Note: the PDK is modified. The flow below ran on ASAP7 with modified .lib files, in which the cells' delays, pin capacitances and power were randomly rescaled. The results are therefore not those of the original ASAP7. The other PDK files (.lef, .gds, wire RC) are unchanged.

`src/rtl/cpu_pkg.sv`:
```
// cpu_pkg: shared owner tags, arbiter halt states and default bus widths.
package cpu_pkg;
  localparam int ADDR_W_DEF = 16;
  localparam int DATA_W_DEF = 16;
  typedef enum logic [1:0] {OWN_NONE, OWN_IF, OWN_LS, OWN_DBG} owner_t;
  // HALTED is the only state with bit 1 set, so halted comes straight off a flop.
  typedef enum logic [1:0] {
    ARB_RUN    = 2'b00,
    ARB_DRAIN  = 2'b01,
    ARB_HALTED = 2'b10
  } arb_state_t;
endpackage

```
`src/rtl/mem_arb_tagpipe.sv`:
```
// mem_arb_tagpipe: MEM_LAT-deep owner-tag shift register; head names the owner of mem_rdata.
// any_read is registered: it flags reads that will sit behind the head in the next cycle.
module mem_arb_tagpipe
  import cpu_pkg::*;
#(
  parameter int MEM_LAT = 1
) (
  input  logic   clk,
  input  logic   rst,
  input  owner_t tag_in,
  output owner_t head,
  output logic   any_read
);
  owner_t pipe [MEM_LAT];
  logic queued;
  always_comb begin
    queued = MEM_LAT > 1 && tag_in != OWN_NONE;
    for (int i = 0; i < MEM_LAT - 2; i++) queued = queued || pipe[i] != OWN_NONE;
  end
  always_ff @(posedge clk or posedge rst) begin
    if (rst) begin
      for (int i = 0; i < MEM_LAT; i++) pipe[i] <= OWN_NONE;
      any_read <= 1'b0;
    end else begin
      pipe[0] <= tag_in;
      for (int i = 1; i < MEM_LAT; i++) pipe[i] <= pipe[i-1];
      any_read <= queued;
    end
  end
  assign head = pipe[MEM_LAT-1];
endmodule

```
`src/rtl/mem_port_arbiter.sv`:
```
// mem_port_arbiter: shares one memory port between fetch, load/store and (with ARB_DBG_PORT_EN) a debug port.
// Debug port, dbg_halt, halted and the halt FSM exist only when ARB_DBG_PORT_EN is defined.
module mem_port_arbiter
  import cpu_pkg::*;
#(
  parameter int ADDR_W     = ADDR_W_DEF,
  parameter int DATA_W     = DATA_W_DEF,
  parameter int MEM_LAT    = 1,
  parameter int STARVE_MAX = 4
) (
  input  logic              clk,
  input  logic              rst,
  input  logic              if_req,
  input  logic [ADDR_W-1:0] if_addr,
  output logic              if_gnt,
  output logic              if_rvalid,
  output logic [DATA_W-1:0] if_rdata,
  input  logic              ls_req,
  input  logic              ls_we,
  input  logic [ADDR_W-1:0] ls_addr,
  input  logic [DATA_W-1:0] ls_wdata,
  output logic              ls_gnt,
  output logic              ls_rvalid,
  output logic [DATA_W-1:0] ls_rdata,
`ifdef ARB_DBG_PORT_EN
  input  logic              dbg_req,
  input  logic              dbg_we,
  input  logic [ADDR_W-1:0] dbg_addr,
  input  logic [DATA_W-1:0] dbg_wdata,
  output logic              dbg_gnt,
  output logic              dbg_rvalid,
  output logic [DATA_W-1:0] dbg_rdata,
  input  logic              dbg_halt,
  output logic              halted,
`endif
  output logic [ADDR_W-1:0] mem_addr,
  output logic [DATA_W-1:0] mem_wdata,
  output logic              mem_we,
  output logic              mem_re,
  input  logic [DATA_W-1:0] mem_rdata
);
  localparam int SW = $clog2(STARVE_MAX + 1);
  arb_state_t state;
  owner_t cmd_tag, head, gnt_tag;
  logic [SW-1:0] starve;
  logic [ADDR_W-1:0] gnt_addr;
  logic [DATA_W-1:0] gnt_wdata;
  logic run, starved, drained, any_read, any_gnt, gnt_we, halt_req;

`ifdef ARB_DBG_PORT_EN
  assign halt_req   = dbg_halt;
  assign halted     = state[1];
  assign dbg_gnt    = dbg_req && (state == ARB_HALTED || run && !ls_req && !starved);
  assign dbg_rvalid = head == OWN_DBG;
  assign dbg_rdata  = mem_rdata;
`else
  logic dbg_req, dbg_gnt, dbg_we;
  logic [ADDR_W-1:0] dbg_addr;
  logic [DATA_W-1:0] dbg_wdata;
  assign halt_req  = 1'b0;
  assign dbg_req   = 1'b0;
  assign dbg_gnt   = 1'b0;
  assign dbg_we    = 1'b0;
  assign dbg_addr  = '0;
  assign dbg_wdata = '0;
`endif

  assign run     = state == ARB_RUN;
  assign starved = if_req && starve == SW'(STARVE_MAX);
  // The command stage still counts as in flight until it has entered the tag pipe.
  assign drained = cmd_tag == OWN_NONE && !any_read;

  assign if_gnt = run && if_req && (starved || !ls_req && !dbg_req);
  assign ls_gnt = run && ls_req && !starved;

  assign any_gnt   = if_gnt || ls_gnt || dbg_gnt;
  assign gnt_addr  = ls_gnt ? ls_addr : dbg_gnt ? dbg_addr : if_addr;
  assign gnt_wdata = ls_gnt ? ls_wdata : dbg_gnt ? dbg_wdata : mem_wdata;
  assign gnt_we    = ls_gnt ? ls_we : dbg_gnt && dbg_we;
  assign gnt_tag   = !any_gnt || gnt_we ? OWN_NONE : ls_gnt ? OWN_LS : dbg_gnt ? OWN_DBG : OWN_IF;

  always_ff @(posedge clk or posedge rst) begin
    if (rst) begin
      mem_addr  <= '0;
      mem_wdata <= '0;
      mem_we    <= 1'b0;
      mem_re    <= 1'b0;
      cmd_tag   <= OWN_NONE;
      starve    <= '0;
    end else begin
      if (any_gnt) begin
        mem_addr  <= gnt_addr;
        mem_wdata <= gnt_wdata;
      end
      mem_we  <= any_gnt && gnt_we;
      mem_re  <= any_gnt && !gnt_we;
      cmd_tag <= gnt_tag;
      starve  <= !run || !if_req || if_gnt ? '0 : starved ? starve : starve + SW'(1);
    end
  end

  always_ff @(posedge clk or posedge rst) begin
    if (rst) state <= ARB_RUN;
    else case (state)
      ARB_RUN:   state <= halt_req ? ARB_DRAIN : ARB_RUN;
      ARB_DRAIN: state <= !halt_req ? ARB_RUN : drained ? ARB_HALTED : ARB_DRAIN;
      default:   state <= halt_req ? ARB_HALTED : ARB_RUN;
    endcase
  end

  mem_arb_tagpipe #(.MEM_LAT(MEM_LAT)) u_tagpipe (
    .clk      (clk),
    .rst      (rst),
    .tag_in   (cmd_tag),
    .head     (head),
    .any_read (any_read)
  );

  assign if_rvalid = head == OWN_IF;
  assign ls_rvalid = head == OWN_LS;
  assign if_rdata  = mem_rdata;
  assign ls_rdata  = mem_rdata;
endmodule

```
`config.mk`:
```
export PLATFORM = asap7
export DESIGN_NAME = mem_port_arbiter
export DESIGN_NICKNAME = d
export VERILOG_FILES = /design/src/rtl/cpu_pkg.sv /design/src/rtl/mem_arb_tagpipe.sv /design/src/rtl/mem_port_arbiter.sv
export SDC_FILE = /design/constraint.sdc
export NUM_CORES = 1
export LEC_CHECK = 0
export BC_NLDM_LIB_FILES = /design/modified/asap7sc7p5t_AO_RVT_FF_nldm_211120.lib /design/modified/asap7sc7p5t_INVBUF_RVT_FF_nldm_220122.lib /design/modified/asap7sc7p5t_OA_RVT_FF_nldm_211120.lib /design/modified/asap7sc7p5t_SIMPLE_RVT_FF_nldm_211120.lib /design/modified/asap7sc7p5t_SEQ_RVT_FF_nldm_220123.lib
export BUFFER_PORTS_ARGS = -buffer_cell BUFx2_ASAP7_75t_R
export CAP_MARGIN = 5
export CORE_UTILIZATION = 29
export CORNER = BC
export CTS_CLUSTER_DIAMETER = 10
export DETAILED_ROUTE_END_ITERATION = 7
export HOLD_SLACK_MARGIN = 15.0
export PLACE_DENSITY = 0.67
export REMOVE_ABC_BUFFERS = 1
export SYNTH_ARGS = -nofsm -noshare
export SYNTH_HDL_FRONTEND = slang
export SYNTH_SLANG_ARGS = --single-unit
```
`constraint.sdc`:
```
# times in ps, capacitances in fF
create_clock -name clk -period 200 [get_ports clk]
set_clock_uncertainty 20 [all_clocks]
set_input_delay 50 -clock clk [delete_from_list [all_inputs] [get_ports clk]]
set_output_delay 50 -clock clk [all_outputs]
set_load 2 [all_outputs]
```
`asap7_excerpts/config.mk`:
```
# Some lines of asap7/config.mk
# A value set with ?= is a default, which the design's own settings replace.
export DONT_USE_CELLS          = *x1p*_ASAP7* *xp*_ASAP7*
export DONT_USE_CELLS          += SDF* ICG*
export IO_PLACER_H             ?= M4
export IO_PLACER_V             ?= M5
export MIN_ROUTING_LAYER       ?= M2
export MIN_CLK_ROUTING_LAYER   ?= M4
export MAX_ROUTING_LAYER       ?= M7
```
`asap7_excerpts/tech.lef`:
```
# Some lines of asap7/lef/asap7_tech_1x_201209.lef
LAYER M1
  TYPE ROUTING ;
  DIRECTION VERTICAL ;
  PITCH 0.036 ;
  WIDTH 0.018 ;
END M1
LAYER M2
  TYPE ROUTING ;
  DIRECTION HORIZONTAL ;
  WIDTH 0.018 ;
  PITCH 0.045 0.036 ;
END M2
LAYER M3
  TYPE ROUTING ;
  DIRECTION VERTICAL ;
  PITCH 0.036 ;
  WIDTH 0.018 ;
END M3
LAYER M4
  TYPE ROUTING ;
  DIRECTION HORIZONTAL ;
  PITCH 0.048 ;
  WIDTH 0.024 ;
END M4
LAYER M5
  TYPE ROUTING ;
  DIRECTION VERTICAL ;
  PITCH 0.048 ;
  WIDTH 0.024 ;
END M5
LAYER M6
  TYPE ROUTING ;
  DIRECTION HORIZONTAL ;
  PITCH 0.064 ;
  WIDTH 0.032 ;
END M6
LAYER M7
  TYPE ROUTING ;
  DIRECTION VERTICAL ;
  PITCH 0.064 ;
  WIDTH 0.032 ;
  TYPE ROUTING ;
  DIRECTION VERTICAL ;
END M7
# Some lines of asap7/lef/asap7sc7p5t_28_R_1x_220121a.lef
SITE asap7sc7p5t
  CLASS CORE ;
  SIZE 0.054 BY 0.270 ;
END asap7sc7p5t
```
`asap7_excerpts/setRC.tcl`:
```
# Some lines of asap7/setRC.tcl
# Resistance in kohm and capacitance in fF, per um of wire. Final timing uses extracted values instead.
set_layer_rc -layer M2 -resistance 4.62311E-02 -capacitance 1.84542E-01
set_layer_rc -layer M3 -resistance 3.63251E-02 -capacitance 1.53955E-01
set_layer_rc -layer M4 -resistance 2.03083E-02 -capacitance 1.89434E-01
set_layer_rc -layer M5 -resistance 1.93005E-02 -capacitance 1.71593E-01
set_layer_rc -layer M6 -resistance 1.18619E-02 -capacitance 1.76146E-01
set_layer_rc -layer M7 -resistance 1.25311E-02 -capacitance 1.47030E-01
set_wire_rc -signal -resistance 3.23151E-02 -capacitance 1.73323E-01
set_wire_rc -clock -resistance 5.13971E-02 -capacitance 1.44549E-01
```
`asap7_excerpts/modified/cells.lib`:
```
/* modified .lib: these are not the original PDK's values */
/* An excerpt, not the whole library; the values are the modified ones that the flow read. Cells:
   for some kinds of gate, the type with the most instances after synthesis (run 1). Some cells of
   the worst setup path after layout (run 1) are included. Delay tables are given for some arcs of
   that path, cut to the rows and columns near its slews and loads. The other tables are samples,
   cut to their first index points. All files have the units and conditions of the first. Other
   cells, attributes and tables are omitted. */
/* /design/modified/asap7sc7p5t_AO_RVT_FF_nldm_211120.lib (modified) */
library (asap7sc7p5t_AO_RVT_FF_nldm_211120) {
  delay_model : table_lookup;
  capacitive_load_unit (1,ff);
  leakage_power_unit : "1pW";
  time_unit : "1ps";
  voltage_unit : "1V";
  nom_voltage : 0.77;
  lu_table_template (delay_template_7x7_x1) {
    variable_1 : input_net_transition;
    variable_2 : total_output_net_capacitance;
  }
  cell (AO221x2_ASAP7_75t_R) {
    area : 0.16038;
    leakage_power () {
      value : 116.013;
    }
    pin (Y) {
      direction : output;
      function : "(A1 * A2) + (B1 * B2) + (C)";
      max_capacitance : 92.16;
    }
    pin (A1) {
      direction : input;
      capacitance : 0.586817;
    }
    pin (A2) {
      direction : input;
      capacitance : 0.54816;
    }
    pin (B1) {
      direction : input;
      capacitance : 0.639104;
    }
    pin (B2) {
      direction : input;
      capacitance : 0.601587;
    }
    pin (C) {
      direction : input;
      capacitance : 0.598078;
    }
  }
  cell (AO31x2_ASAP7_75t_R) {
    area : 0.23328;
    pin (Y) {
      direction : output;
      function : "(A1 * A2 * A3) + (B)";
      max_capacitance : 92.16;
      timing () {
        related_pin : "A3";
        timing_sense : positive_unate;
        timing_type : combinational;
        cell_rise (delay_template_7x7_x1) {
          index_1 ("5, 10");
          index_2 ("2.88, 5.76, 11.52");
          values ( \
            "26.1969, 32.4251, 43.7293", \
            "27.2106, 33.4343, 44.7389" \
          );
        }
      }
    }
    pin (A1) {
      direction : input;
      capacitance : 1.385;
    }
    pin (A2) {
      direction : input;
      capacitance : 1.29659;
    }
    pin (A3) {
      direction : input;
      capacitance : 1.28531;
    }
    pin (B) {
      direction : input;
      capacitance : 1.11549;
    }
  }
}
/* /design/modified/asap7sc7p5t_INVBUF_RVT_FF_nldm_220122.lib (modified) */
library (asap7sc7p5t_INVBUF_RVT_FF_nldm_211120) {
  lu_table_template (delay_template_7x7_x1) {
    variable_1 : input_net_transition;
    variable_2 : total_output_net_capacitance;
  }
  power_lut_template (power_template_7x7_x1) {
    variable_1 : input_transition_time;
    variable_2 : total_output_net_capacitance;
  }
  cell (BUFx2_ASAP7_75t_R) {
    area : 0.0729;
    leakage_power () {
      value : 99.1556;
    }
    pin (Y) {
      direction : output;
      function : "A";
      max_capacitance : 92.16;
      internal_power () {
        related_pin : "A";
        rise_power (power_template_7x7_x1) {
          index_1 ("5, 10, 20");
          index_2 ("1.44, 2.88");
          values ( \
            "0.263609, 0.275639", \
            "0.255719, 0.266194", \
            "0.249019, 0.256338" \
          );
        }
      }
    }
    pin (A) {
      direction : input;
      capacitance : 0.582812;
    }
  }
  cell (BUFx6f_ASAP7_75t_R) {
    area : 0.1458;
    pin (Y) {
      direction : output;
      function : "A";
      max_capacitance : 184.32;
      timing () {
        related_pin : "A";
        timing_sense : positive_unate;
        timing_type : combinational;
        cell_rise (delay_template_7x7_x1) {
          index_1 ("10, 20");
          index_2 ("2.88, 5.76");
          values ( \
            "20.791, 23.5458", \
            "24.9234, 27.7102" \
          );
        }
      }
    }
    pin (A) {
      direction : input;
      capacitance : 1.34649;
    }
  }
  cell (INVx1_ASAP7_75t_R) {
    area : 0.04374;
    leakage_power () {
      value : 68.494;
    }
    pin (Y) {
      direction : output;
      function : "!A";
      max_capacitance : 46.08;
      timing () {
        related_pin : "A";
        timing_sense : negative_unate;
        timing_type : combinational;
        cell_rise (delay_template_7x7_x1) {
          index_1 ("5, 10, 20");
          index_2 ("0.72, 1.44");
          values ( \
            "5.76583, 7.9582", \
            "7.40664, 9.8251", \
            "9.7287, 12.9412" \
          );
        }
      }
    }
    pin (A) {
      direction : input;
      capacitance : 0.519624;
    }
  }
}
/* /design/modified/asap7sc7p5t_OA_RVT_FF_nldm_211120.lib (modified) */
library (asap7sc7p5t_OA_RVT_FF_nldm_211120) {
  lu_table_template (delay_template_7x7_x1) {
    variable_1 : input_net_transition;
    variable_2 : total_output_net_capacitance;
  }
  power_lut_template (power_template_7x7_x1) {
    variable_1 : input_transition_time;
    variable_2 : total_output_net_capacitance;
  }
  cell (OA21x2_ASAP7_75t_R) {
    area : 0.10206;
    leakage_power () {
      value : 136.152;
    }
    pin (Y) {
      direction : output;
      function : "(A1 * B) + (A2 * B)";
      max_capacitance : 92.16;
      timing () {
        related_pin : "A1";
        timing_sense : positive_unate;
        timing_type : combinational;
        cell_rise (delay_template_7x7_x1) {
          index_1 ("5, 10");
          index_2 ("1.44, 2.88");
          values ( \
            "15.4645, 17.9666", \
            "16.9095, 19.4122" \
          );
        }
      }
      internal_power () {
        related_pin : "B";
        when : "(!A1 * A2)";
        rise_power (power_template_7x7_x1) {
          index_1 ("5, 10, 20");
          index_2 ("1.44, 2.88");
          values ( \
            "0.269742, 0.282225", \
            "0.262412, 0.274067", \
            "0.256504, 0.264844" \
          );
        }
      }
    }
    pin (A1) {
      direction : input;
      capacitance : 0.476135;
    }
    pin (A2) {
      direction : input;
      capacitance : 0.499337;
    }
    pin (B) {
      direction : input;
      capacitance : 0.489967;
    }
  }
}
/* /design/modified/asap7sc7p5t_SIMPLE_RVT_FF_nldm_211120.lib (modified) */
library (asap7sc7p5t_SIMPLE_RVT_FF_nldm_250407) {
  lu_table_template (delay_template_7x7) {
    variable_1 : input_net_transition;
    variable_2 : total_output_net_capacitance;
  }
  cell (AND2x4_ASAP7_75t_R) {
    area : 0.1458;
    pin (Y) {
      direction : output;
      function : "(A * B)";
      max_capacitance : 184.32;
      timing () {
        related_pin : "B";
        timing_sense : positive_unate;
        timing_type : combinational;
        cell_rise (delay_template_7x7) {
          index_1 ("20, 40, 80");
          index_2 ("2.88, 5.76");
          values ( \
            "19.8929, 22.6504", \
            "23.5792, 26.3751", \
            "28.382, 31.2048" \
          );
        }
      }
    }
    pin (A) {
      direction : input;
      capacitance : 0.834935;
    }
    pin (B) {
      direction : input;
      capacitance : 0.804602;
    }
  }
  cell (AND3x1_ASAP7_75t_R) {
    area : 0.08748;
    cell_leakage_power : 80.6029;
    leakage_power () {
      value : 80.6029;
    }
    pin (Y) {
      direction : output;
      function : "(A * B * C)";
      max_capacitance : 46.08;
    }
    pin (A) {
      direction : input;
      capacitance : 0.483458;
    }
    pin (B) {
      direction : input;
      capacitance : 0.453211;
    }
    pin (C) {
      direction : input;
      capacitance : 0.477609;
    }
  }
  cell (NOR2x1_ASAP7_75t_R) {
    area : 0.08748;
    cell_leakage_power : 46.3316;
    leakage_power () {
      value : 46.3316;
    }
    pin (Y) {
      direction : output;
      function : "(!A * !B)";
      max_capacitance : 46.08;
      timing () {
        related_pin : "A";
        timing_sense : negative_unate;
        timing_type : combinational;
        cell_rise (delay_template_7x7) {
          index_1 ("5, 10, 20");
          index_2 ("0.72, 1.44, 2.88");
          values ( \
            "11.6695, 14.9185, 21.2731", \
            "13.7656, 17.1183, 23.5047", \
            "16.4661, 20.4634, 27.5597" \
          );
        }
      }
    }
    pin (A) {
      direction : input;
      capacitance : 1.11123;
    }
    pin (B) {
      direction : input;
      capacitance : 1.12627;
    }
  }
  cell (OR2x2_ASAP7_75t_R) {
    area : 0.08748;
    cell_leakage_power : 148.451;
    leakage_power () {
      value : 148.451;
    }
    pin (Y) {
      direction : output;
      function : "(A) + (B)";
      max_capacitance : 92.16;
      timing () {
        related_pin : "A";
        timing_sense : positive_unate;
        timing_type : combinational;
        cell_rise (delay_template_7x7) {
          index_1 ("5, 10");
          index_2 ("1.44, 2.88");
          values ( \
            "14.7122, 17.1382", \
            "16.3197, 18.7394" \
          );
        }
      }
    }
    pin (A) {
      direction : input;
      capacitance : 0.591343;
    }
    pin (B) {
      direction : input;
      capacitance : 0.589203;
    }
  }
  cell (TIEHIx1_ASAP7_75t_R) {
    area : 0.04374;
    cell_leakage_power : 0.977276;
    leakage_power () {
      value : 0.977276;
    }
    pin (H) {
      direction : output;
      function : "1";
    }
  }
  cell (XOR2x2_ASAP7_75t_R) {
    area : 0.16038;
    cell_leakage_power : 170.338;
    leakage_power () {
      value : 170.338;
    }
    pin (Y) {
      direction : output;
      function : "(A * !B) + (!A * B)";
      max_capacitance : 92.16;
      timing () {
        related_pin : "A";
        timing_sense : non_unate;
        timing_type : combinational;
        cell_rise (delay_template_7x7) {
          index_1 ("5, 10");
          index_2 ("1.44, 2.88");
          values ( \
            "31.9204, 35.4929", \
            "33.948, 37.5262" \
          );
        }
      }
    }
    pin (A) {
      direction : input;
      capacitance : 1.09541;
    }
    pin (B) {
      direction : input;
      capacitance : 1.18991;
    }
  }
}
/* /design/modified/asap7sc7p5t_SEQ_RVT_FF_nldm_220123.lib (modified) */
library (asap7sc7p5t_SEQ_RVT_FF_nldm_220123) {
  lu_table_template (delay_template_7x7) {
    variable_1 : input_net_transition;
    variable_2 : total_output_net_capacitance;
  }
  power_lut_template (passive_power_template_7x1) {
    variable_1 : input_transition_time;
  }
  cell (DFFASRHQNx1_ASAP7_75t_R) {
    area : 0.37908;
    leakage_power () {
      value : 320.327;
    }
    pin (QN) {
      direction : output;
      function : "IQN";
      max_capacitance : 46.08;
      timing () {
        related_pin : "CLK";
        timing_sense : non_unate;
        timing_type : rising_edge;
        cell_rise (delay_template_7x7) {
          index_1 ("20, 40, 80, 160");
          index_2 ("1.44, 2.88");
          values ( \
            "47.3918, 53.5736", \
            "51.5541, 57.7376", \
            "57.0132, 63.1929", \
            "64.0579, 70.2388" \
          );
        }
      }
    }
    pin (CLK) {
      direction : input;
      capacitance : 0.538373;
      internal_power () {
        when : "(!D * !RESETN * !SETN * !QN)";
        rise_power (passive_power_template_7x1) {
          index_1 ("5, 10");
          values ( \
            "0.311085, 0.306584" \
          );
        }
      }
    }
    pin (D) {
      direction : input;
      capacitance : 0.667069;
    }
    pin (RESETN) {
      direction : input;
      capacitance : 0.859113;
    }
    pin (SETN) {
      direction : input;
      capacitance : 1.24597;
    }
    ff (IQN,IQNN) {
      clear : "!SETN";
      clocked_on : "CLK";
      next_state : "!D";
      preset : "!RESETN";
    }
  }
}
```
Results with the modified .lib:
After elaboration in Yosys (flattened, before gate mapping) --
Cells that the tools add are included.
Word-level totals: memories kept 0, RAM bits 0, ROM bits 0, bits in latches 0, output and inout port bits 70, bits of input ports 69, logic and storage cells 34, flip-flop bits (word level) 41
Operators by class: bitwise logic cells 0, magnitude comparators 0, muxes and demuxes 7, add/subtract/negate cells 1, equal/unequal tests 4, shift operators 0, divide/modulo/power cells 0, multipliers 0, reductions and logical operators 15
Operators by type and width (number):
- 16-bit 2-to-1 mux | 2
- 3-bit 2-to-1 mux | 2
- 1-bit logical AND | 5
- 1-bit logical NOT | 5
- 1-bit logical OR | 4
- 2-bit 2-to-1 mux | 2
- 3-bit by 1-bit adder with 3-bit output, second input constant | 1
- 3-bit == test, second input constant | 1
- 2-bit by 1-bit == test with 1-bit output, second input constant | 1
- 2-bit == test, second input constant | 1
- 2-bit by 1-bit inequality test with 1-bit output, second input constant | 1
- 2-bit AND reduction | 1
- 1-bit 2-to-1 mux | 1

Depth between registers and ports, before layout --
Gate-level depths: netlist (run 1).
word-level depth 8, mapped depth 6, mapped depth without buffers 4

By module --
A second synthesis (run 1) with hierarchy kept.
Second synthesis, totals: cell total of the unflattened synthesis 209, area total of the unflattened synthesis 29.976 µm²
By module, submodules not included:
- mem_port_arbiter | seq. area each 14.784 µm², instances 1, cells each 201, area each 28.839 µm²
- mem_arb_tagpipe | seq. area each 0.758 µm², instances 1, cells each 8, area each 1.137 µm²

Least setup slack after synthesis (run 1) --
Ideal clock, no wire load.
path type reg2out, from reg starve[0], to out ls_gnt, required time 130.0 ps, path buffers 1, stages on the path, launching flop included 5, slack -21.4 ps, data arrival time 151.4 ps, path through DFFASRHQNx1 -> AND2x4 -> AO31x2 -> INVx2 -> BUFx3
On the way: word-level cells in the longest chain between the ends 4
Ends and longest elaborated chain:
- start, declared | RTL line mem_port_arbiter.sv:45 | logic [SW-1:0] starve;
- start signal, assigned | RTL line mem_port_arbiter.sv:98 | starve <= !run || !if_req || if_gnt ? '0 : starved ? starve : starve + SW'(1);
- 3-bit == test | RTL line mem_port_arbiter.sv:69 | assign starved = if_req && starve == SW'(STARVE_MAX);
- 1-bit logical AND | RTL line mem_port_arbiter.sv:69
- 1-bit logical NOT | RTL line mem_port_arbiter.sv:74 | assign ls_gnt = run && ls_req && !starved;
- 1-bit logical AND | RTL line mem_port_arbiter.sv:74
- end, declared | RTL line mem_port_arbiter.sv:22 | output logic ls_gnt,
Every way passes these cells.

Worst setup path after layout (run 1) --
from reg starve[1], to out if_gnt
On the way: word-level cells in the longest chain between the ends 4
Ends and longest elaborated chain:
- 3-bit == test | RTL line mem_port_arbiter.sv:69
- 1-bit logical AND | RTL line mem_port_arbiter.sv:69
- 1-bit logical OR | RTL line mem_port_arbiter.sv:73 | assign if_gnt = run && if_req && (starved || !ls_req && !dbg_req);
- 1-bit logical AND | RTL line mem_port_arbiter.sv:73
- end, declared | RTL line mem_port_arbiter.sv:15 | output logic if_gnt,
Every way passes these cells.

Use of the excerpt's cells after synthesis (run 1) --
Cells by type:
- DFFASRHQNx1 | number 41, area of all instances 15.542 µm²
- INVx1 | number 41, area of all instances 1.793 µm²
- BUFx2 | number 32, area of all instances 2.333 µm²
- NOR2x1 | number 19, area of all instances 1.662 µm²
- OA21x2 | number 18, area of all instances 1.837 µm²
- OR2x2 | number 17, area of all instances 1.487 µm²
- AO221x2 | number 9, area of all instances 1.443 µm²
- BUFx6f | number 4, area of all instances 0.583 µm²
- AND3x1 | number 3, area of all instances 0.262 µm²
- XOR2x2 | number 2, area of all instances 0.321 µm²
- AND2x4 | number 2, area of all instances 0.292 µm²
- AO31x2 | number 1, area of all instances 0.233 µm²
- TIEHIx1 | number 1, area of all instances 0.044 µm²
- other types (6) | number 14, area of all instances 2.158 µm²
- all cells | number 204, area of all instances 29.991 µm²

Cell delays on the worst setup path of the routed design (run 1) --
Extracted parasitics: loads include the wires, and delays are computed at the effective capacitance, not at the whole load.
Launch: path type reg2out, clock arrival at the launching flip-flop 68.6 ps
Arcs:
- DFFASRHQNx1 | timing arc CLK -> QN, edge in and out rise -> rise, input wire delay 0.0 ps, input transition 45.9 ps, fanout 2, output load 1.72 fF, cell delay 53.5 ps
- AND2x4 | timing arc B -> Y, edge in and out rise -> rise, input wire delay 0.2 ps, input transition 21.5 ps, fanout 1, output load 1.46 fF, cell delay 18.8 ps
- AO31x2 | timing arc A3 -> Y, edge in and out rise -> rise, input wire delay 0.1 ps, input transition 7.1 ps, fanout 4, output load 3.36 fF, cell delay 27.6 ps
- AND2x4 | timing arc B -> Y, edge in and out rise -> rise, input wire delay 0.1 ps, input transition 21.9 ps, fanout 2, output load 3.12 fF, cell delay 20.3 ps
- BUFx6f | timing arc A -> Y, edge in and out rise -> rise, input wire delay 0.8 ps, input transition 10.4 ps, fanout 1, output load 2.17 fF, cell delay 20.2 ps
End of the path: data arrival time 210.4 ps, required time 130.0 ps, slack -80.4 ps

Results with the modified .lib:
==> results of run 1 <==
worst max path at each step:
stage | startpoint | end | slack, ps | cells past startpoint
after floorplan | starve[0] | mem_addr[10] | -53 | 4
after global placement | ls_req | if_gnt | -34 | 5
after detailed placement | ls_req | if_gnt | -35 | 5
after CTS | starve[1] | if_gnt | -83 | 4
after global routing | starve[1] | if_gnt | -89 | 4
final | starve[1] | if_gnt | -80 | 4
Yosys cell counts:
cell type | n | share of area [%]
AND2x2 | 1 | 0.29
AND2x4 | 2 | 0.97
AND3x1 | 3 | 0.88
AO221x1 | 7 | 3.4
AO221x2 | 9 | 4.8
AO31x2 | 1 | 0.78
BUFx12f | 3 | 2.6
BUFx2 | 32 | 7.8
BUFx3 | 1 | 0.29
BUFx6f | 4 | 1.9
DFFASRHQNx1 | 41 | 52
INVx1 | 41 | 6.0
INVx2 | 1 | 0.19
NOR2x1 | 19 | 5.5
OA21x2 | 18 | 6.1
OAI21x1 | 1 | 0.39
OR2x2 | 17 | 5.0
TIEHIx1 | 1 | 0.15
XOR2x2 | 2 | 1.1
critical path, stage by stage, from the launching register on:
cell         delay [ps]
DFFASRHQNx1          54
AND2x4               19
AO31x2               28
AND2x4               20
BUFx6f               20
power groups by stage:
stage	Clock (W)	Combinational, W	Sequential, W
2_1_floorplan	0	0.0000947	0.000274
3_3_place_gp	0	0.000175	0.000274
3_5_place_dp	0	0.000176	0.000274
4_1_cts	0.000159	0.000283	0.000268
5_1_grt	0.000167	0.000313	0.000271
6_report	0.000156	0.000302	0.000269
flip-flops by register name, summed over array words and instances, names as in the netlist:
register	count
u_tagpipe.head	2
starve	3
mem_re	1
mem_we	1
mem_addr	16
cmd_tag	2
mem_wdata	16
metrics by stage:
step                TNS (ps)  instance area [um^2]  total power (W)  util, %  setup slack (ps)
floorplan              -1402                  27.9         0.000369        -             -53.2
global placement        -945                  38.0         0.000449     37.6             -34.0
detailed placement     -1016                  38.0         0.000450     37.6             -35.3
CTS                    -1869                  49.6         0.000710     49.2             -82.6
global route           -2512                  51.1         0.000751     50.6             -89.0
finish                 -2042                  51.1         0.000727     50.6             -80.4
logic make-up (layout without fill, tap and decap cells):
kind of cell | Yosys count | count (layout) | synth area share (%)
XOR/XNOR | 2 | 2 | 1.07
flip-flops | 41 | 41 | 51.8
other | 1 | 41 | 0.146
AO/OA/AOI/OAI | 36 | 36 | 15.5
AND/OR/NAND/NOR | 42 | 42 | 12.6
buffers and inverters | 82 | 283 | 18.8
what timing repair did:
action	CTS	global route
endpoints found under the setup margin	71	72
setup buffers	20	7
hold buffers	102	4
hold endpoints to repair	81	4
gates resized for setup	80	10
pin swaps	2	6
area by class of cell:
cell class                 count  area share [%]
timing repair buffer         234            39.3
sequential                    41            30.4
multi-input combinational     80            17.3
tap                           74            4.23
inverter                      42            4.17
tie                           41            3.51
clock buffer                   6           0.942
clock inverter                 1          0.0857
per-layer routing:
layer | share of wire (%) | up-vias | track usage, %
M1 | - | 1040 | -
M2 | 27 | 1374 | 11.1
M3 | 52 | 161 | 16.3
M4 | 10 | 110 | 3.80
M5 | 8.3 | 27 | 3.12
M6 | 2.5 | 0 | 1.90
M7 | 0 | - | 0
==> summary.txt, run 1 <==
Status
  – Status: complete, but fails checks
  – Failing checks: negative setup slack

GRT
  – First-pass GRT wire length: 1350 um
  – Total gr overflow: 0
  – Gr usage total: 7.26%
  – Pin count of the biggest net entering global routing: 42
  – Vias in the first global route: 2,906

Timing
  – Hold Fails Final Rpt: 0
  – Slew margin rel.: 73.1%
  – Actual slew at the worst max-slew pin: 86.1 ps
  – Minimum clock period: 280 ps
  – Hold Slack: 19.8 ps
  – Setup ws final: -80.4 ps
  – RSZ-0062 raised after global routing: yes
  – Final setup viols: 72
  – Final Cycle Share: 140%
  – Max Clk Rate: 3.57 GHz
  – Slew Limit Fails: 0

Synthesis
  – Synth Register Bits: 41
  – Netlist cell types: 19
  – Cells after synthesis: 204
  – Syn Std Cell Area: 30.0 um^2
  – Seq/Total Area, Yosys: 51.8%
  – Synthesis Warnings: 1
  – Mapped Avg Cell Area: 0.147 um^2

Critical path
  – Worst setup SP type: register
  – CP max FO: 4
  – WP data arrival: 210 ps
  – Critical Path End Type: primary output
  – WP data required: 130 ps
  – R2R depth: 7
  – R2r endpoint: mem_addr[15]
  – R2R setup slack: -60 ps
  – Worst reg2reg path startpoint: starve[1]
  – Worst Setup Path Type: register to primary output

Route
  – Detailed Route WL: 876 um
  – DRT iter0 DRCs: 48
  – Via count: 2,712
  – Post-route ant nets: 0
  – Drt first pass iters: 4
  – Routed length on M2: 237 um
  – Via density: 5.23
  – DRC violations left: 0
  – M4 wire length: 89 um
  – Routed len/inst: 1.69 um
  – WL M3: 453 um

Finish
  – Reg area: 15.5 um^2
  – Post-layout nets: 514
  – Layout fillers: 496
  – Commonest non-fill, non-tap cell in the layout: BUFx2
  – Ratio of cells with drive above 1 in the final layout: 69.7%
  – Area of the multi-input gates: 8.82 um^2
  – Most frequent cells in the layout: BUFx2, BUFx3, DFFASRHQNx1, TIEHIx1, BUFx6f
  – Layout area overhead: 70.2%
  – Antenna Cells: 0
  – Cell Count, Final, Fillers Out: 519

Power and ir drop
  – Max VDD drop: 3.99 mV
  – Reg power frac: 37.0%
  – Int Power: 0.000503 W
  – Sw Ratio: 30.7%
  – Total net switching power: 0.000223 W
  – Pleak: 34.3 nW
  – Clock share of power: 21.5%
  – Logic gate share of total power: 41.5%
  – PD cells: 14,200 nW/um^2

Clock network
  – Reg clk slew, reported paths: 46 ps
  – Worst-Skew Late Latency: 69 ps
  – Clock root buffer: BUFx2
  – TritonCTS clock tree: built
  – CTS Buffer Depth: 2
  – CTS sink cnt: 41
  – H-Tree Level Count: 2
  – TritonCTS buffer count: 5

Place
  – GP Congestion: 0.535
  – Detailed placer's ending HPWL: 544 um
  – IO Port Bufs: 90
  – DP Cell Count: 381

Die
  – Die width: 12.2 um
  – Core Rows: 37
  – Die H: 12.2 um
  – Core Region: 101 um^2
  – DIE AREA: 148 um^2
  – I/O Pins: 139
  – Initial core utilization: 29.7%

Job
  – Max-cap violations: 0

Hold path
  – Hold crit path type: primary input to async pin
Note: power is estimated with default switching activity, not from simulation.
==> inputs of run 2 (changes only) <==
--- a/config.mk
+++ b/config.mk
@@ -17,4 +17,6 @@
 export REMOVE_ABC_BUFFERS = 1
 export SYNTH_ARGS = -nofsm -noshare
 export SYNTH_HDL_FRONTEND = slang
+export SYNTH_HIERARCHICAL = 1
+export SYNTH_MINIMUM_KEEP_SIZE = 0
 export SYNTH_SLANG_ARGS = --single-unit
Results with the modified .lib:
==> summary.txt, run 2 <==
Place
  – GP Congestion: 0.525
  – Setup WS pre-CTS: -43.2 ps
  – Area after DPL: 38.1 um^2
  – DP Cell Count: 383
  – Detailed placer's ending HPWL: 525 um
  – IO Port Bufs: 90

Critical path
  – Critical Path End Type: primary output
  – R2R setup slack: -63 ps
  – CP max FO: 3
  – Worst Setup Path Type: register to primary output
  – Crit path largest cell delay: 53 ps
  – R2r endpoint: mem_addr[4]
  – Worst-path cell chain: AND2x4, AO31x2, AND2x4, BUFx6f
  – Worst reg2reg path startpoint: starve[0]
  – WP data required: 130 ps
  – Slowest CP cell: DFFASRHQNx1
  – Worst setup SP type: register
  – Most frequent CP cell: AND2x4
  – R2R depth: 7
  – WP data arrival: 211 ps

Job
  – Max-cap violations: 0

GRT
  – First-pass GRT wire length: 1280 um
  – Pin count of the biggest net entering global routing: 40
  – M3 Track Usage GR: 14.4%
  – Busiest layer in global routing: M3
  – Total gr overflow: 0
  – Grt M4 use: 3.90%
  – GRT M2 Usage: 11.2%
  – Vias in the first global route: 2,882
  – Gr usage total: 6.83%

Route
  – M4 wire length: 85 um
  – Routed len/inst: 1.62 um
  – DRT iter0 DRCs: 43
  – DRC violations left: 0
  – Routed length on M2: 257 um
  – Detailed Route WL: 848 um
  – Via count: 2,712
  – WL M3: 414 um
  – Via density: 5.18
  – Drt first pass iters: 4
  – Post-route ant nets: 0

Die
  – Initial core utilization: 29.6%
  – DIE AREA: 148 um^2
  – Die width: 12.2 um
  – I/O Pins: 139
  – Core Region: 101 um^2
  – Core Rows: 37
  – Die H: 12.2 um

Synthesis
  – Syn Std Cell Area: 29.9 um^2
  – Cells after synthesis: 208
  – Mapped Avg Cell Area: 0.144 um^2
  – Synthesis Warnings: 33

Finish
  – Antenna Cells: 0
  – Ratio of cells with drive above 1 in the final layout: 69.8%
  – Layout area overhead: 74.8%
  – Most frequent cells in the layout: BUFx2, BUFx3, DFFASRHQNx1, TIEHIx1, INVx1
  – Commonest non-fill, non-tap cell in the layout: BUFx2
  – Cell Count, Final, Fillers Out: 524
  – Post-layout nets: 518
  – Final Cell Area: 52.3 um^2
  – Final core utilization: 51.8%
  – Top Registers: mem_addr (16), mem_wdata (16), starve (3)

Clock network
  – Clock root buffer: BUFx2
  – Reg clk slew, reported paths: 43 ps
  – CTS Buffer Depth: 2
  – TritonCTS buffer count: 5
  – Worst-Skew Late Latency: 68 ps
  – TritonCTS clock tree: built
  – H-Tree Level Count: 2
  – CTS sink cnt: 41

Power and ir drop
  – Max VDD drop: 4.40 mV
  – PD cells: 13,500 nW/um^2
  – Pleak: 36.0 nW

Timing
  – Slew Limit Fails: 0
  – Setup ws final: -81.0 ps
  – Hold Slack: -4.15 ps
  – Final setup viols: 75
  – Minimum clock period: 281 ps
  – Max Clk Rate: 3.56 GHz
  – Actual slew at the worst max-slew pin: 87.0 ps
  – RSZ-0062 raised after global routing: yes
  – Hold Fails Final Rpt: 1
  – Slew margin rel.: 72.8%
  – Final Cycle Share: 141%

Hold path
  – Hold_sp: if_req
  – Worst Hold Path Cells: 3
  – Min-Delay Endpoint: starve[0]
  – Hold crit path type: primary input to register

Status
  – Failing checks: negative hold slack, negative setup slack
  – Status: complete, but fails checks
==> run 2: per-layer routing <==
| layer | part of all wire [%] | vias up |
|---|---|---|
| M7 | 0 | - |
| M6 | 2.2 | 2 |
| M5 | 8.4 | 20 |
| M4 | 10 | 110 |
| M3 | 49 | 158 |
| M2 | 30 | 1375 |
| M1 | - | 1047 |
==> run 2: repair_timing <==
action                                 in CTS  in global routing
setup endpoints to repair                  72                 75
resized for setup                          88                 20
setup buffers                              18                  5
endpoints found under the hold margin      81                  6
cloned                                      1                  2
pin swaps                                   2                  4
hold buffers                              101                  6
==> run 2: critical path, delay by kind of cell (launching register included) <==
| family | cells | cell delay (ps) |
|---|---|---|
| buf+inv | 1 | 21 |
| compound gates | 1 | 29 |
| simple gates | 2 | 39 |
| flops | 1 | 53 |
==> run 2: power breakdown <==
part	total (W)	leakage (nW)	internal, W	switching, W
clock network	0.000142	0.351	0.0000426	0.0000996
logic	0.000298	27.5	0.000193	0.000106
registers	0.000266	8.06	0.000253	0.0000132
total	0.000706	36.0	0.000488	0.000218
==> run 2: worst max path at each step <==
stage,slack (ps),startpoint,endpoint
4_1_cts,-86,starve[0],if_gnt
3_5_place_dp,-43,if_req,ls_gnt
2_1_floorplan,-34,starve[0],mem_addr[15]
5_1_grt,-90,starve[0],if_gnt
6_report,-81,starve[0],if_gnt
3_3_place_gp,-41,if_req,ls_gnt
==> run 2: final cells by class <==
| class | instances | area, um^2 |
|---|---|---|
| Clock buffer | 5 | 0.365 |
| Clock inverter | 3 | 0.131 |
| Fill cell | 495 | 48.6 |
| Inverter | 45 | 2.41 |
| Multi-Input combinational cell | 79 | 8.72 |
| Sequential cell | 41 | 15.5 |
| Tap cell | 74 | 2.16 |
| Tie cell | 41 | 1.79 |
| Timing Repair Buffer | 236 | 21.2 |
==> run 2: metrics by stage <==
step	hold slack [ps]	power, W	setup TNS, ps
floorplan	12.6	0.000361	-780
global placement	12.9	0.000439	-1247
detailed placement	13.2	0.000440	-1356
CTS	-11.5	0.000689	-2198
global route	-10.5	0.000732	-3026
finish	-4.15	0.000706	-2474
==> inputs of run 3 (changes only) <==
--- a/config.mk
+++ b/config.mk
@@ -13,7 +13,7 @@
 export CTS_CLUSTER_DIAMETER = 10
 export DETAILED_ROUTE_END_ITERATION = 7
 export HOLD_SLACK_MARGIN = 15.0
-export PLACE_DENSITY = 0.67
+export PLACE_DENSITY = 0.65
 export REMOVE_ABC_BUFFERS = 1
 export SYNTH_ARGS = -nofsm -noshare
 export SYNTH_HDL_FRONTEND = slang
==> constraint.sdc (replaced) <==
# times in ps, capacitances in fF
create_clock -name clk -period 364 [get_ports clk]
set_clock_uncertainty 20 [all_clocks]
set_input_delay 91 -clock clk [delete_from_list [all_inputs] [get_ports clk]]
set_output_delay 91 -clock clk [all_outputs]
set_load 2 [all_outputs]
Results with the modified .lib:
==> summary.txt, run 3 (synthesis gave the netlist of run 2 again) <==
Finish
  – Cell Count, Final, Fillers Out: 388
  – Commonest non-fill, non-tap cell in the layout: BUFx2
  – Reg area: 15.5 um^2
  – Layout fillers: 529
  – Ratio of cells with drive above 1 in the final layout: 51.3%
  – Area of the multi-input gates: 8.60 um^2
  – Post-layout nets: 382
  – Layout area overhead: 27.5%
  – Most frequent cells in the layout: BUFx2, INVx1, DFFASRHQNx1, TIEHIx1, NOR2x1
  – Final Cell Area: 38.1 um^2
  – Top Registers: mem_addr (16), mem_wdata (16), starve (3)
  – Antenna Cells: 0

Timing
  – Final setup viols: 0
  – Hold Fails Final Rpt: 0
  – Minimum clock period: 350 ps
  – Slew Limit Fails: 0
  – Final Cycle Share: 96.1%
  – Hold Slack: 23.0 ps
  – Setup TNS: 0 ps
  – Actual slew at the worst max-slew pin: 143 ps
  – Slew margin rel.: 55.4%
  – Max Clk Rate: 2.86 GHz
  – RSZ-0062 raised after global routing: no

Critical path
  – WP data arrival: 239 ps
  – CP max FO: 8
  – Worst-path cell chain: BUFx2, BUFx2, INVx1, AO31x2, AND2x4, BUFx2
  – Worst reg2reg path startpoint: starve[0]
  – R2r endpoint: mem_addr[8]
  – Crit path largest cell delay: 43 ps
  – R2R depth: 5
  – Cell family with most CP delay: buffers and inverters
  – Critical Path End Type: primary output
  – Worst setup SP type: primary input
  – Bufs and invs on worst path: 4
  – Slowest CP cell: AO31x2
  – R2R setup slack: 91 ps
  – Most frequent CP cell: BUFx2
  – Worst Setup Path Type: primary input to primary output
  – WP data required: 253 ps

Clock network
  – Clock root buffer: BUFx2
  – Postcts setup bufs: 0
  – H-Tree Level Count: 2
  – Worst-Skew Late Latency: 69 ps
  – Reg clk slew, reported paths: 48 ps
  – CTS Buffer Depth: 2
  – CTS sink cnt: 41
  – TritonCTS clock tree: built
  – Post-CTS Hold Buffers: 4
  – TritonCTS buffer count: 5
  – CTS resizes: 0

GRT
  – Pin count of the biggest net entering global routing: 34
  – Gr usage total: 5.56%
  – First-pass GRT wire length: 1030 um
  – Total gr overflow: 0
  – Vias in the first global route: 2,118

Die
  – DIE AREA: 148 um^2
  – Die width: 12.2 um
  – Die H: 12.2 um
  – Core Rows: 37
  – Core Region: 101 um^2
  – Initial core utilization: 29.6%
  – I/O Pins: 139

Route
  – DRT iter0 DRCs: 104
  – Via count: 2,119
  – WL M3: 257 um
  – DRC violations left: 0
  – Drt first pass iters: 4
  – Routed len/inst: 1.76 um
  – Via density: 5.46
  – M4 wire length: 83 um
  – Post-route ant nets: 0
  – Routed length on M2: 231 um
  – Detailed Route WL: 682 um

Power and ir drop
  – Pleak: 22.3 nW
  – PD cells: 8330 nW/um^2
  – Total power draw: 0.000318 W
  – Max VDD drop: 2.23 mV

Hold path
  – Min-Delay Endpoint: mem_addr[11]
  – Hold crit path type: primary input to register
  – Worst Hold Path Cells: 2
  – Hold_sp: if_addr[11]

Status
  – Status: finished clean

Place
  – IO Port Bufs: 90
  – GP Congestion: 0.531
  – Area after DPL: 37.1 um^2
  – Detailed placer's ending HPWL: 530 um
  – DP Cell Count: 374

Job
  – Max-cap violations: 0
[run 3: changes by cell type in the layout (fill, tap and decap cells not counted), moves of 3 or more]
cell	change
BUFx2	-63
BUFx3	-42
BUFx6f	-20
INVx2	-17
INVx1	+16
BUFx12f	-9
INVx3	+3
[run 3: worst reg2reg max path, delay by kind of cell (launching register included)]
| family | cells | stage delay (ps) |
|---|---|---|
| AOI/OAI and AO/OA | 2 | 88 |
| buffers and inverters | 2 | 65 |
| DFF | 1 | 61 |
| and+or+nand+nor | 1 | 22 |
[run 3: routing by layer]
layer  share of wire, %  global-route usage (%)
M2                   34                    10.5
M3                   38                    8.89
M4                   12                    3.90
M5                   12                    3.47
M6                  3.7                    2.16
M7                    0                       0
[run 3: cell type report]
cell class,instances,area share [%]
flip-flops and latches,41,40.7
multi-input cells,79,22.6
repair buffers,100,19.4
well taps,74,5.66
inverters,45,5.47
tie cells,41,4.70
clock buffers,5,0.956
clock inverters,3,0.497
[run 3: worst max-delay path by stage]
stage          startpoint      to  slack [ps]  cells after the start
2_1_floorplan      if_req  ls_gnt          60                      3
3_3_place_gp       if_req  if_gnt          32                      5
3_5_place_dp       if_req  if_gnt          31                      5
4_1_cts         starve[0]  if_gnt          10                      4
5_1_grt         starve[0]  if_gnt           3                      4
6_report           ls_req  if_gnt          14                      6
[run 3: through the flow]
stage	worst slack (ps)	utilization, %
6_report	14.2	37.8
5_1_grt	2.95	37.8
4_1_cts	10.2	37.7
3_5_place_dp	31.1	36.8
3_3_place_gp	31.9	36.8
2_1_floorplan	60.1	-
[run 3: power breakdown]
group	leakage, nW	internal [W]	total, W	switching (W)
registers	8.06	0.000139	0.000146	0.00000713
clock network	0.488	0.0000253	0.0000819	0.0000566
logic	13.8	0.0000477	0.0000897	0.0000419
